<file path="src/rtl/mul_share_arbiter.sv">
// Round-robin arbiter that shares one combinational multiplier between N_REQ requesters.
// Each requester has a valid/ready operand channel and a valid/ready result channel.
// Only one operation is in flight at a time: IDLE -> CALC -> RESP -> IDLE.
// Optional build macro MUL_ARB_FIXED_PRIO_EN selects fixed lowest-index priority instead
// of round-robin; latency and handshakes are the same in both builds.
module mul_share_arbiter #(
  parameter int unsigned N_REQ   = 4,
  parameter int unsigned WIDTH   = 8,
  parameter int unsigned MUL_LAT = 1
) (
  input  logic                     i_clk,
  input  logic                     i_rst_n,
  input  logic [N_REQ-1:0]         i_req_valid,
  output logic [N_REQ-1:0]         o_req_ready,
  input  logic [N_REQ*WIDTH-1:0]   i_req_a,
  input  logic [N_REQ*WIDTH-1:0]   i_req_b,
  output logic [WIDTH-1:0]         o_mul_a,
  output logic [WIDTH-1:0]         o_mul_b,
  input  logic [2*WIDTH-1:0]       i_mul_p,
  output logic [N_REQ-1:0]         o_rsp_valid,
  input  logic [N_REQ-1:0]         i_rsp_ready,
  output logic [2*WIDTH-1:0]       o_rsp_data,
  output logic                     o_busy
);

  localparam int unsigned IdxW = (N_REQ > 1) ? $clog2(N_REQ) : 1;
  localparam int unsigned CntW = (MUL_LAT > 1) ? $clog2(MUL_LAT) : 1;

  typedef enum logic [1:0] {StIdle, StCalc, StResp} state_e;

  state_e               r_state;
  state_e               w_state_next;
  logic [WIDTH-1:0]     r_op_a;
  logic [WIDTH-1:0]     r_op_b;
  logic [2*WIDTH-1:0]   r_rsp_data;
  logic [N_REQ-1:0]     r_rsp_valid;
  logic [IdxW-1:0]      r_grant_idx;
  logic [IdxW-1:0]      r_last_grant;
  logic [CntW-1:0]      r_cnt;
  logic [IdxW-1:0]      w_grant;
  logic                 w_any;

  // Grant selection; loop runs from lowest to highest priority so the last hit wins.
  always_comb begin
    w_grant = '0;
    w_any   = |i_req_valid;
`ifdef MUL_ARB_FIXED_PRIO_EN
    for (int i = N_REQ - 1; i >= 0; i--) begin
      if (i_req_valid[i]) w_grant = IdxW'(i);
    end
`else
    for (int k = N_REQ; k >= 1; k--) begin
      if (i_req_valid[(int'(r_last_grant) + k) % int'(N_REQ)]) begin
        w_grant = IdxW'((int'(r_last_grant) + k) % int'(N_REQ));
      end
    end
`endif
  end

  // State register.
  always_ff @(posedge i_clk or negedge i_rst_n) begin
    if (!i_rst_n) begin
      r_state <= StIdle;
    end else begin
      r_state <= w_state_next;
    end
  end

  // Next-state logic.
  always_comb begin
    w_state_next = r_state;
    unique case (r_state)
      StIdle: if (w_any) w_state_next = StCalc;
      StCalc: if (r_cnt == '0) w_state_next = StResp;
      StResp: if (i_rsp_ready[r_grant_idx]) w_state_next = StIdle;
      default: w_state_next = StIdle;
    endcase
  end

  // Operand capture, latency counter, result register and grant history.
  always_ff @(posedge i_clk or negedge i_rst_n) begin
    if (!i_rst_n) begin
      r_op_a       <= '0;
      r_op_b       <= '0;
      r_rsp_data   <= '0;
      r_rsp_valid  <= '0;
      r_grant_idx  <= '0;
      r_last_grant <= IdxW'(N_REQ - 1);
      r_cnt        <= '0;
    end else begin
      unique case (r_state)
        StIdle: begin
          if (w_any) begin
            r_op_a      <= i_req_a[w_grant*WIDTH +: WIDTH];
            r_op_b      <= i_req_b[w_grant*WIDTH +: WIDTH];
            r_grant_idx <= w_grant;
            r_cnt       <= CntW'(MUL_LAT - 1);
          end
        end
        StCalc: begin
          if (r_cnt == '0) begin
            r_rsp_data               <= i_mul_p;
            r_rsp_valid              <= '0;
            r_rsp_valid[r_grant_idx] <= 1'b1;
          end else begin
            r_cnt <= r_cnt - 1'b1;
          end
        end
        StResp: begin
          // Only the owning requester's ready completes the transfer.
          if (i_rsp_ready[r_grant_idx]) begin
            r_rsp_valid  <= '0;
            r_last_grant <= r_grant_idx;
          end
        end
        default: ;
      endcase
    end
  end

  // Outputs; req_ready is gated by reset so it reads zero while reset is held.
  always_comb begin
    o_req_ready = '0;
    if ((r_state == StIdle) && w_any && i_rst_n) o_req_ready[w_grant] = 1'b1;
    o_busy      = (r_state != StIdle);
    o_mul_a     = r_op_a;
    o_mul_b     = r_op_b;
    o_rsp_valid = r_rsp_valid;
    o_rsp_data  = r_rsp_data;
  end

endmodule

</file>
<file path="config.mk">
export PLATFORM = ihp-sg13g2
export DESIGN_NAME = mul_share_arbiter
export DESIGN_NICKNAME = d
export VERILOG_FILES = /design/src/rtl/mul_share_arbiter.sv
export SDC_FILE = /design/constraint.sdc
export NUM_CORES = 1
export LEC_CHECK = 0
export BUFFER_PORTS_ARGS = -buffer_cell sg13g2_buf_2
export CAP_MARGIN = 0
export CORE_MARGIN = 25
export CORE_UTILIZATION = 50
export CTS_CLUSTER_SIZE = 4
export DETAILED_ROUTE_END_ITERATION = 6
export PLACE_DENSITY = 0.87
export SLEW_MARGIN = 15
export SYNTH_ARGS = -nofsm -noshare
export SYNTH_HDL_FRONTEND = slang
export SYNTH_SLANG_ARGS = --single-unit
</file>
<file path="constraint.sdc">
create_clock -name i_clk -period 1.3 [get_ports i_clk]
set_input_delay 0.13 -clock i_clk [delete_from_list [all_inputs] [get_ports i_clk]]
set_output_delay 0.13 -clock i_clk [all_outputs]
set_load 0.005 [all_outputs]
</file>
==> results of run 1 <==
## through the flow
stage | utilization (%) | std cells
final | 69.6 | 484
after global routing | 69.6 | 484
after CTS | 68.3 | 474
after detailed placement | 66.3 | 458
after global placement | 66.3 | 458
after floorplan | - | 307
## cell usage after synthesis, types with 5 or more instances
cell	count
or2_1	5
nand2b_1	19
mux2_2	5
o21ai_1	29
nand2_1	17
a21oi_1	31
mux2_1	27
a21o_1	18
dfrbpq_1	42
buf_1	12
nor2_1	30
inv_1	22
a221oi_1	9
and2_1	19
## flip-flops by register name, summed over array words and instances, names as in the netlist
signal,count
r_state,2
r_last_grant,2
o_rsp_data,16
o_rsp_valid,4
r_grant_idx,2
o_mul_a,8
o_mul_b,8
## how the worst max path moves through the flow
stage	start	endpoint	slack, ps	cells after the start
2_1_floorplan	r_last_grant[1]	o_mul_b[1]	80	8
6_report	r_last_grant[1]	o_mul_a[6]	60	7
3_3_place_gp	i_req_valid[1]	o_mul_b[6]	50	7
3_5_place_dp	i_req_valid[1]	o_mul_b[6]	50	7
4_1_cts	r_last_grant[1]	o_req_ready[2]	3	6
5_1_grt	r_last_grant[1]	o_req_ready[1]	-10	7
## power breakdown
group	internal, mW	switching [mW]	total [mW]
registers	2.62	0.244	2.86
logic	1.46	1.27	2.73
clock network	0.268	0.304	0.573
## worst reg2reg max path, stage by stage, from the launching register on
cell	delay (ps)
dfrbpq_2	200
nand2b_1	100
a21o_1	120
a221oi_1	190
buf_2	150
buf_8	90
mux2_2	170
a21o_1	100
## timing repair
action / CTS / global route
pin swaps: 1 / 7
endpoints found under the setup margin: 4 / 20
resized for setup: 5 / 13
hold buffers: 0 / 0
setup buffers: 1 / 10
## final cells by class
class,count,area share [%]
multi-input combinational,222,37.5
sequential,42,32.2
timing repair buffer,183,25.8
clock buffer,9,2.04
inverter,22,1.95
clock inverter,6,0.510
## logic make-up (layout without fill, tap and decap cells)
kind of cell,after synthesis,after routing,share of synthesized area [%]
and+or+nand+nor,99,99,17.1
AOI/OAI and AO/OA,90,90,19.5
buffers and inverters,43,220,7.75
DFF,42,42,42.7
muxes,33,33,13.0
## layer usage
metal	global-route usage (%)	wire length [um]
Metal2	23.2	7810
Metal3	11.1	5000
Metal4	0.147	657
Metal5	0	0
==> results by group, run 1 <==
STA
  • Clock period minus worst slack: 1240 ps
  • Final hold violations: 0
  • Fmax: 805 MHz
  • Hold_ws: 96.7 ps
  • Slew Limit Headroom: 87.1%
  • Worst-margin pin slew: 324 ps
  • Clk_skew: 11.1 ps
  • Max-slew violation count: 0
  • Final setup fails: 0
  • Max-fanout violation count: 0
  • Post-route setup TNS: 0 ps
  • RSZ-0062 raised after global routing: yes
  • Fin crit share: 95.6%
  • Post-route setup slack: 57.5 ps

Critical path
  • Critical R2R Launch: r_last_grant[1]
  • Max FO, Critical Path: 5
  • Worst R2R Setup Slack: 60 ps
  • CP endpoint kind: flip-flop
  • CP Cell Sequence: nand2b_1 > a21o_1 > a221oi_1 > buf_2 > buf_8 > mux2_2 > a21o_1
  • RR Endpoint: o_mul_a[6]
  • Worst Path Buf+Inv: 2
  • CP arrival: 1350 ps
  • Top cell by count, worst path: a21o_1
  • CP required: 1410 ps
  • Crit start category: flip-flop
  • Max stage delay on crit path: 200 ps
  • Slowest CP cell: dfrbpq_2
  • Crit path kind: flip-flop to flip-flop
  • Cell family with most CP delay: compound AO/OA/AOI/OAI gates
  • Worst R2R Path Depth: 7

Synthesis
  • Mapped Area: 4820 sq um
  • Synth Area per Inst: 15.7 sq um
  • Post-synth top area cell: dfrbpq_1
  • Gate count of the mapped netlist: 307
  • Register area share after synthesis: 42.7%
  • Yosys warning count: 1
  • Top_reg_cell synth: dfrbpq_1
  • Syn nets: 397
  • Post-synthesis cell type count: 26
  • Post-synth top area share: 42.7%
  • Yosys reg bits: 42
  • Synth top area cells: dfrbpq_1 (43%), mux2_1 (10%), a21oi_1 (5.8%), o21ai_1 (5.5%), a21o_1 (4.7%)

Min path
  • Hold Crit Endpoint: o_rsp_data[5]
  • Hold wc startpoint: i_mul_p[5]
  • HP Class: input pin to flip-flop
  • Hold Crit Depth: 2

Power
  • Power Density: 962 nW/um^2
  • Total power: 6.17 mW
  • P_leak: 221 nW
  • Max VDD drop: 14.1 mV

Die
  • Die Ht: 148 um
  • Die W: 148 um
  • Die area: 22000 sq um
  • Row count: 25
  • Initial core utilization: 52.4%
  • Ports: 131
  • TAP cells: 0
  • Core area: 9210 sq um

Global route
  • Total GRT Usage: 8.23%
  • Overflow after GRT: 0
  • Vias in the first global route: 2752
  • Pin count of the biggest net entering global routing: 9
  • Initial antenna violation count: 0
  • First-pass GRT wire length: 19.6 mm

Placement
  • PortBufs: 130
  • Pre-CTS setup slack: 45.3 ps
  • Post-placement cell area: 6100 sq um
  • DP HPWL: 11.3 mm
  • RD Place Congestion: 0.553

Detailed routing
  • Routed WL: 13.5 mm
  • DRC: 0
  • First-pass iteration count of the detailed router: 4
  • Vias post-DR: 2740
  • Drt wl/cell: 27.8 um
  • Iter 0 DRT Violations: 214
  • Final ANT Viol Nets: 0
  • Vias/cell: 5.66

Final layout
  • Reg area: 2060 sq um
  • Nets: 570
  • Layout fillers: 439
  • # diodes: 0
  • Most frequent cells in the layout: buf_2 (140), dfrbpq_1 (38), buf_1 (38), nor2_1 (30), a21oi_1 (30)
  • Fraction of layout cells with a size suffix above 1: 34.5%
  • Multi-input combinational cell area: 2400 sq um
  • Most common cell after layout, fill and taps aside: buf_2
  • Layout area overhead: 32.9%
  • Design area: 6410 sq um

CTS
  • H-tree levels: 3
  • Clock Sinks: 42
  • Worst skew pair latency: 230 ps
  • Clock Pin Slew Worst Setup and Hold Paths: 50 ps
  • Root buf cell: buf_4
  • Max clock buf depth: 2
  • CTS buffer count: 9
  • CTS tree: done

Flow run
  • Max cap viols: 0

Run status
  • Status: finished clean
Power figures use the tool's default switching activity.
==> run 2, diff against run 1 <==
- CORE_UTILIZATION: 50 -> 53
- GPL_TIMING_DRIVEN: default -> 0
- PLACE_DENSITY: 0.87 -> 0.91
- clock period: 1.3 -> 1.5 ns (I/O delays scaled with it)
==> run 2 against run 1 <==
Effect of this change:
- die area shrank 3.8%
- maximum frequency is 14% lower
- register-to-register slack about the same
- non-clock buffer count grew 3
- sequential power fell by 14%
- sequential cell count is the same
- clock skew is 1.7 ps lower
- first-iteration DRC count is 46% higher
- total power is 10% lower
- global-route usage up 0.65 points
- critical endpoint is now o_mul_a[4]
==> results by group, run 2 (synthesis results as in run 1) <==
Run status
  • Status: finished clean

Power
  • Clock Power Share: 9.0%
  • P_leak: 177 nW
  • Flop pwr share: 44.3%
  • Power Density: 849 nW/um^2
  • Combinational fraction of design power: 46.7%
  • Pint: 3.89 mW
  • Net Sw Power: 1.66 mW
  • Sw Ratio: 29.8%
  • Max VDD drop: 8.82 mV

Die
  • Ports: 131
  • Core area: 8580 sq um
  • TAP cells: 0
  • Die W: 145 um
  • Initial core utilization: 56.2%
  • Die area: 21100 sq um
  • Row count: 24
  • Die Ht: 145 um

Global route
  • Initial antenna violation count: 0
  • Total GRT Usage: 8.88%
  • Overflow after GRT: 0
  • Vias in the first global route: 2840
  • First-pass GRT wire length: 20.9 mm
  • Pin count of the biggest net entering global routing: 9

Detailed routing
  • Vias/cell: 5.89
  • Final ANT Viol Nets: 0
  • Routed WL: 14.3 mm
  • Vias post-DR: 2868
  • Iter 0 DRT Violations: 313
  • First-pass iteration count of the detailed router: 4
  • DRC: 0
  • Drt wl/cell: 29.3 um

Critical path
  • Worst path depth: 9
  • Worst Path Buf+Inv: 4
  • RR Endpoint: o_mul_a[4]
  • CP Cell Sequence: buf_8 > buf_4 > nand2b_1 > a21o_1 > a221oi_1 > buf_4 > buf_2 > mux2_2 > a21o_1
  • Max FO, Critical Path: 8
  • Worst R2R Setup Slack: 50 ps
  • Cell family with most CP delay: buffers and inverters
  • Critical Path End: o_mul_a[4]
  • Crit path kind: flip-flop to flip-flop
  • Slowest CP cell: mux2_2
  • Worst R2R Path Depth: 9
  • Max stage delay on crit path: 200 ps
  • CP arrival: 1560 ps
  • CP endpoint kind: flip-flop
  • CP required: 1610 ps
  • Crit start category: flip-flop
  • Crit. Startpoint: r_last_grant[1]
  • Critical R2R Launch: r_last_grant[1]

Final layout
  • Fraction of layout cells with a size suffix above 1: 34.5%
  • Post-route insts no fill: 487
  • Most frequent cells in the layout: buf_2 (136), buf_1 (40), dfrbpq_1 (40), nor2_1 (30), a21oi_1 (30)
  • Nets: 573
  • Post-layout util: 76.2%
  • Most common cell after layout, fill and taps aside: buf_2
  • # diodes: 0
  • Layout area overhead: 35.5%
  • Design area: 6540 sq um
  • Max reg flops: 16

CTS
  • Root buf cell: buf_4
  • Max clock buf depth: 2
  • Clock Sinks: 42
  • H-tree levels: 3
  • Worst skew pair latency: 230 ps
  • CTS tree: done
  • Clock Pin Slew Worst Setup and Hold Paths: 50 ps
  • CTS buffer count: 9

STA
  • Fin crit share: 96.7%
  • Clk_skew: 9.48 ps
  • Final setup fails: 0
  • Fmax: 689 MHz
  • Max-slew violation count: 0
  • Clock period minus worst slack: 1450 ps
  • Worst-margin pin slew: 245 ps
  • Final hold violations: 0
  • Max-fanout violation count: 0
  • Slew Limit Headroom: 90.2%

Flow run
  • Max cap viols: 0

Placement
  • RD Place Congestion: 0.534
  • Placed Instances: 459
  • Post-placement cell area: 6160 sq um
  • DP HPWL: 11.7 mm
  • PortBufs: 128

Min path
  • HP Class: input pin to flip-flop
  • Hold Crit Depth: 2
==> run 2: changes by cell type in the layout (fill, tap and decap cells not counted), moves of 2 or more <==
cell / delta
buf_2: -4
buf_1: +2
buf_16: +2
buf_4: +2
dfrbpq_1: +2
dfrbpq_2: -2
==> run 2: worst register-to-register path, stage by stage (launching register included) <==
cell	delay (ps)
dfrbpq_1	190
buf_8	80
buf_4	90
nand2b_1	100
a21o_1	130
a221oi_1	160
buf_4	140
buf_2	140
mux2_2	200
a21o_1	110
==> run 2: layout make-up <==
| cell class | count | area, sq um |
|---|---|---|
| Multi-Input combinational cell | 222 | 2410 |
| Sequential cell | 42 | 2060 |
| Fill cell | 384 | 2040 |
| Timing Repair Buffer | 167 | 1540 |
| Buffer | 19 | 236 |
| Clock buffer | 9 | 131 |
| Inverter | 22 | 125 |
| Clock inverter | 6 | 32.7 |
==> run 2: per-stage QoR <==
| stage | power [mW] | setup TNS, ps | setup slack [ps] | hold slack [ps] |
|---|---|---|---|---|
| after floorplan | 3.90 | 0 | 276 | 247 |
| after global placement | 4.64 | 0 | 194 | 271 |
| after detailed placement | 4.84 | -2120 | -270 | 279 |
| after CTS | 5.51 | -1.66 | -1.66 | 101 |
| after global routing | 5.90 | -34.1 | -9.25 | 87.3 |
| final | 5.55 | 0 | 48.9 | 111 |
==> run 2: worst min path at each step <==
stage / startpoint / end / slack, ps
6_report: i_mul_p[8] / o_rsp_data[8] / 110
5_1_grt: i_mul_p[3] / o_rsp_data[3] / 90
4_1_cts: i_mul_p[14] / o_rsp_data[14] / 100
3_5_place_dp: o_rsp_valid[3] / o_rsp_valid[3] / 280
3_3_place_gp: o_rsp_valid[1] / o_rsp_valid[1] / 270
2_1_floorplan: i_rst_n / o_mul_a[0] / 250
==> run 2: timing repair <==
item,CTS,global route
endpoints found under the setup margin,13,20
setup buffers,2,13
gates resized for setup,22,7
hold buffers,0,0
pin swaps,6,6
==> run 2: power by group through the flow <==
| stage | Clock (mW) | Combinational (mW) | Sequential [mW] |
|---|---|---|---|
| finish | 0.499 | 2.59 | 2.46 |
| CTS | 0.513 | 2.53 | 2.46 |
| global route | 0.569 | 2.83 | 2.50 |
| global placement | 0 | 2.19 | 2.45 |
| floorplan | 0 | 1.45 | 2.45 |
| detailed placement | 0 | 2.37 | 2.48 |
==> run 2: per-layer routing <==
layer / routed length [um] / track usage [%] / part of all wire, % / up-vias
Metal4: 664 / 0.0639 / 4.6 / 0
Metal5: 0 / 0 / 0 / -
Metal1: - / - / - / 1437
Metal2: 8240 / 25.2 / 58 / 1301
Metal3: 5380 / 11.9 / 38 / 130
==> run 3, diff against run 2 <==
--- a/config.mk
+++ b/config.mk
@@ -9,9 +9,9 @@
 export CAP_MARGIN = 0
 export CORE_MARGIN = 25
-export CORE_UTILIZATION = 53
+export CORE_UTILIZATION = 35
 export CTS_CLUSTER_SIZE = 4
 export DETAILED_ROUTE_END_ITERATION = 6
 export GPL_TIMING_DRIVEN = 0
-export PLACE_DENSITY = 0.91
+export PLACE_DENSITY = 0.65
 export SLEW_MARGIN = 15
 export SYNTH_ARGS = -nofsm -noshare
==> constraint.sdc (replaced) <==
create_clock -name i_clk -period 1.5 [get_ports i_clk]
set_input_delay 0.3 -clock i_clk [delete_from_list [all_inputs] [get_ports i_clk]]
set_output_delay 0.3 -clock i_clk [all_outputs]
set_load 0.005 [all_outputs]
==> run 3 against run 2 <==
Effect of this change:
- die area rose by 33%
- worst hold slack improved by 140 ps
- via count fell by 2.7%
==> results by group, run 3 (synthesis results as in run 1) <==
Die
  • Die W: 167 um
  • Initial core utilization: 36.5%
  • Ports: 131
  • Core area: 13200 sq um
  • Die area: 28000 sq um
  • Die Ht: 167 um
  • TAP cells: 0
  • Row count: 30

Final layout
  • Fraction of layout cells with a size suffix above 1: 35.9%
  • Most frequent cells in the layout: buf_2 (137), buf_1 (47), dfrbpq_1 (39), o21ai_1 (29), a21oi_1 (29)
  • Layout area overhead: 38.4%
  • # diodes: 0
  • Most common cell after layout, fill and taps aside: buf_2
  • Post-route insts no fill: 499
  • Max reg flops: 16
  • Nets: 585

Detailed routing
  • Vias post-DR: 2791
  • DRC: 0
  • Final ANT Viol Nets: 0
  • Drt wl/cell: 29.6 um
  • Routed WL: 14.8 mm
  • Vias/cell: 5.59
  • First-pass iteration count of the detailed router: 4
  • Iter 0 DRT Violations: 158

Global route
  • First-pass GRT wire length: 21.3 mm
  • Vias in the first global route: 2861
  • Initial antenna violation count: 0
  • Total GRT Usage: 6.98%
  • Pin count of the biggest net entering global routing: 9
  • Overflow after GRT: 0

CTS
  • Root buf cell: buf_4
  • Max clock buf depth: 2
  • H-tree levels: 3
  • Worst skew pair latency: 240 ps
  • Clock Sinks: 42
  • Clock Pin Slew Worst Setup and Hold Paths: 50 ps
  • CTS buffer count: 9
  • CTS tree: done
  • Cts hold-fix bufs: 0

STA
  • Hold_ws: 251 ps
  • RSZ-0062 raised after global routing: yes
  • Clock period minus worst slack: 1480 ps
  • Final hold violations: 0
  • Final setup fails: 0
  • Max-fanout violation count: 0
  • Worst-margin pin slew: 272 ps
  • Slew Limit Headroom: 89.2%
  • Clk_skew: 8.54 ps
  • Max-slew violation count: 0
  • Fmax: 676 MHz
  • Fin crit share: 98.6%

Critical path
  • CP arrival: 1180 ps
  • CP required: 1200 ps
  • Max FO, Critical Path: 6
  • Crit start category: flip-flop
  • Crit path kind: flip-flop to primary output
  • CP endpoint kind: primary output

Placement
  • PortBufs: 128
  • DP HPWL: 11.7 mm
  • RD Place Congestion: 0.560
  • Placed Instances: 459

Flow run
  • Max cap viols: 0

Min path
  • HP Class: input pin to flip-flop

Power
  • Power Density: 844 nW/um^2
  • Max VDD drop: 20.0 mV
  • P_leak: 443 nW

Run status
  • Status: finished clean
==> run 3: cell types whose count changed in the layout (fill, tap and decap cells not counted), moves of 2 or more <==
cell / before / now
buf_8: 5 / 8
buf_1: 40 / 47
nor2_1: 30 / 28
nor2_2: 0 / 2
buf_4: 12 / 14
==> run 3: worst max-delay path, stage by stage, from the launching register on <==
cell and delay, ps:
dfrbpq_2 190, or2_1 120, buf_2 80, or2_1 140, buf_8 100, inv_8 30
nand2_2 80, nor3_2 110, buf_2 100
==> run 3: what timing repair did <==
| item | 4_1_cts | 5_1_grt |
|---|---|---|
| setup buffers | 22 | 11 |
| resized for setup | 43 | 8 |
| pin swaps | 6 | 3 |
| endpoints found under the setup margin | 13 | 19 |
==> run 3: worst paths after layout <==
| kind | start | endpoint | slack [ps] | depth (start not counted) |
|---|---|---|---|---|
| max | r_state[0] | o_req_ready[1] | 20 | 8 |
| min | i_mul_p[15] | o_rsp_data[15] | 250 | 2 |
| max reg2reg | r_last_grant[1] | o_mul_b[1] | 60 | 10 |
| min reg2reg | o_rsp_valid[3] | o_rsp_valid[3] | 290 | 2 |
| max in group asynchronous | i_rst_n | o_rsp_valid[2] | 430 | 4 |
| min in group asynchronous | i_rst_n | r_state[1] | 440 | 2 |
==> run 3: report_power, final <==
group          switching, mW  internal (mW)
combinational           1.21           1.45
clock                  0.294          0.233
sequential             0.185           2.27
total                   1.69           3.95
==> run 3: cell type report <==
cell class              count  area [sq um]
inverters                  22           134
clock inverters             6          32.7
fillers                   831          6550
plain buffers              18           234
flip-flops and latches     42          2060
multi-input cells         222          2430
clock buffers               9           131
repair buffers            180          1660
==> run 3: per-stage QoR <==
stage | utilization [%] | instance area, sq um | setup WS [ps] | power, mW | TNS [ps]
6_report | 50.5 | 6680 | 21.3 | 5.63 | 0
5_1_grt | 50.5 | 6680 | -60.4 | 6.02 | -176
4_1_cts | 50.5 | 6670 | -81.4 | 5.73 | -133
3_5_place_dp | 46.6 | 6160 | -378 | 4.84 | -4980
3_3_place_gp | 45.2 | 5980 | -165 | 4.70 | -347
2_1_floorplan | - | 4820 | 167 | 3.90 | 0
==> run 3: metal layers <==
metal,wire (um),vias to the layer above,part of all wire [%],global-route usage (%)
Metal5,0,-,0,0
Metal4,204,0,1.4,0.0318
Metal3,5930,47,40,10.3
Metal2,8650,1283,59,18.5
Metal1,-,1461,-,-
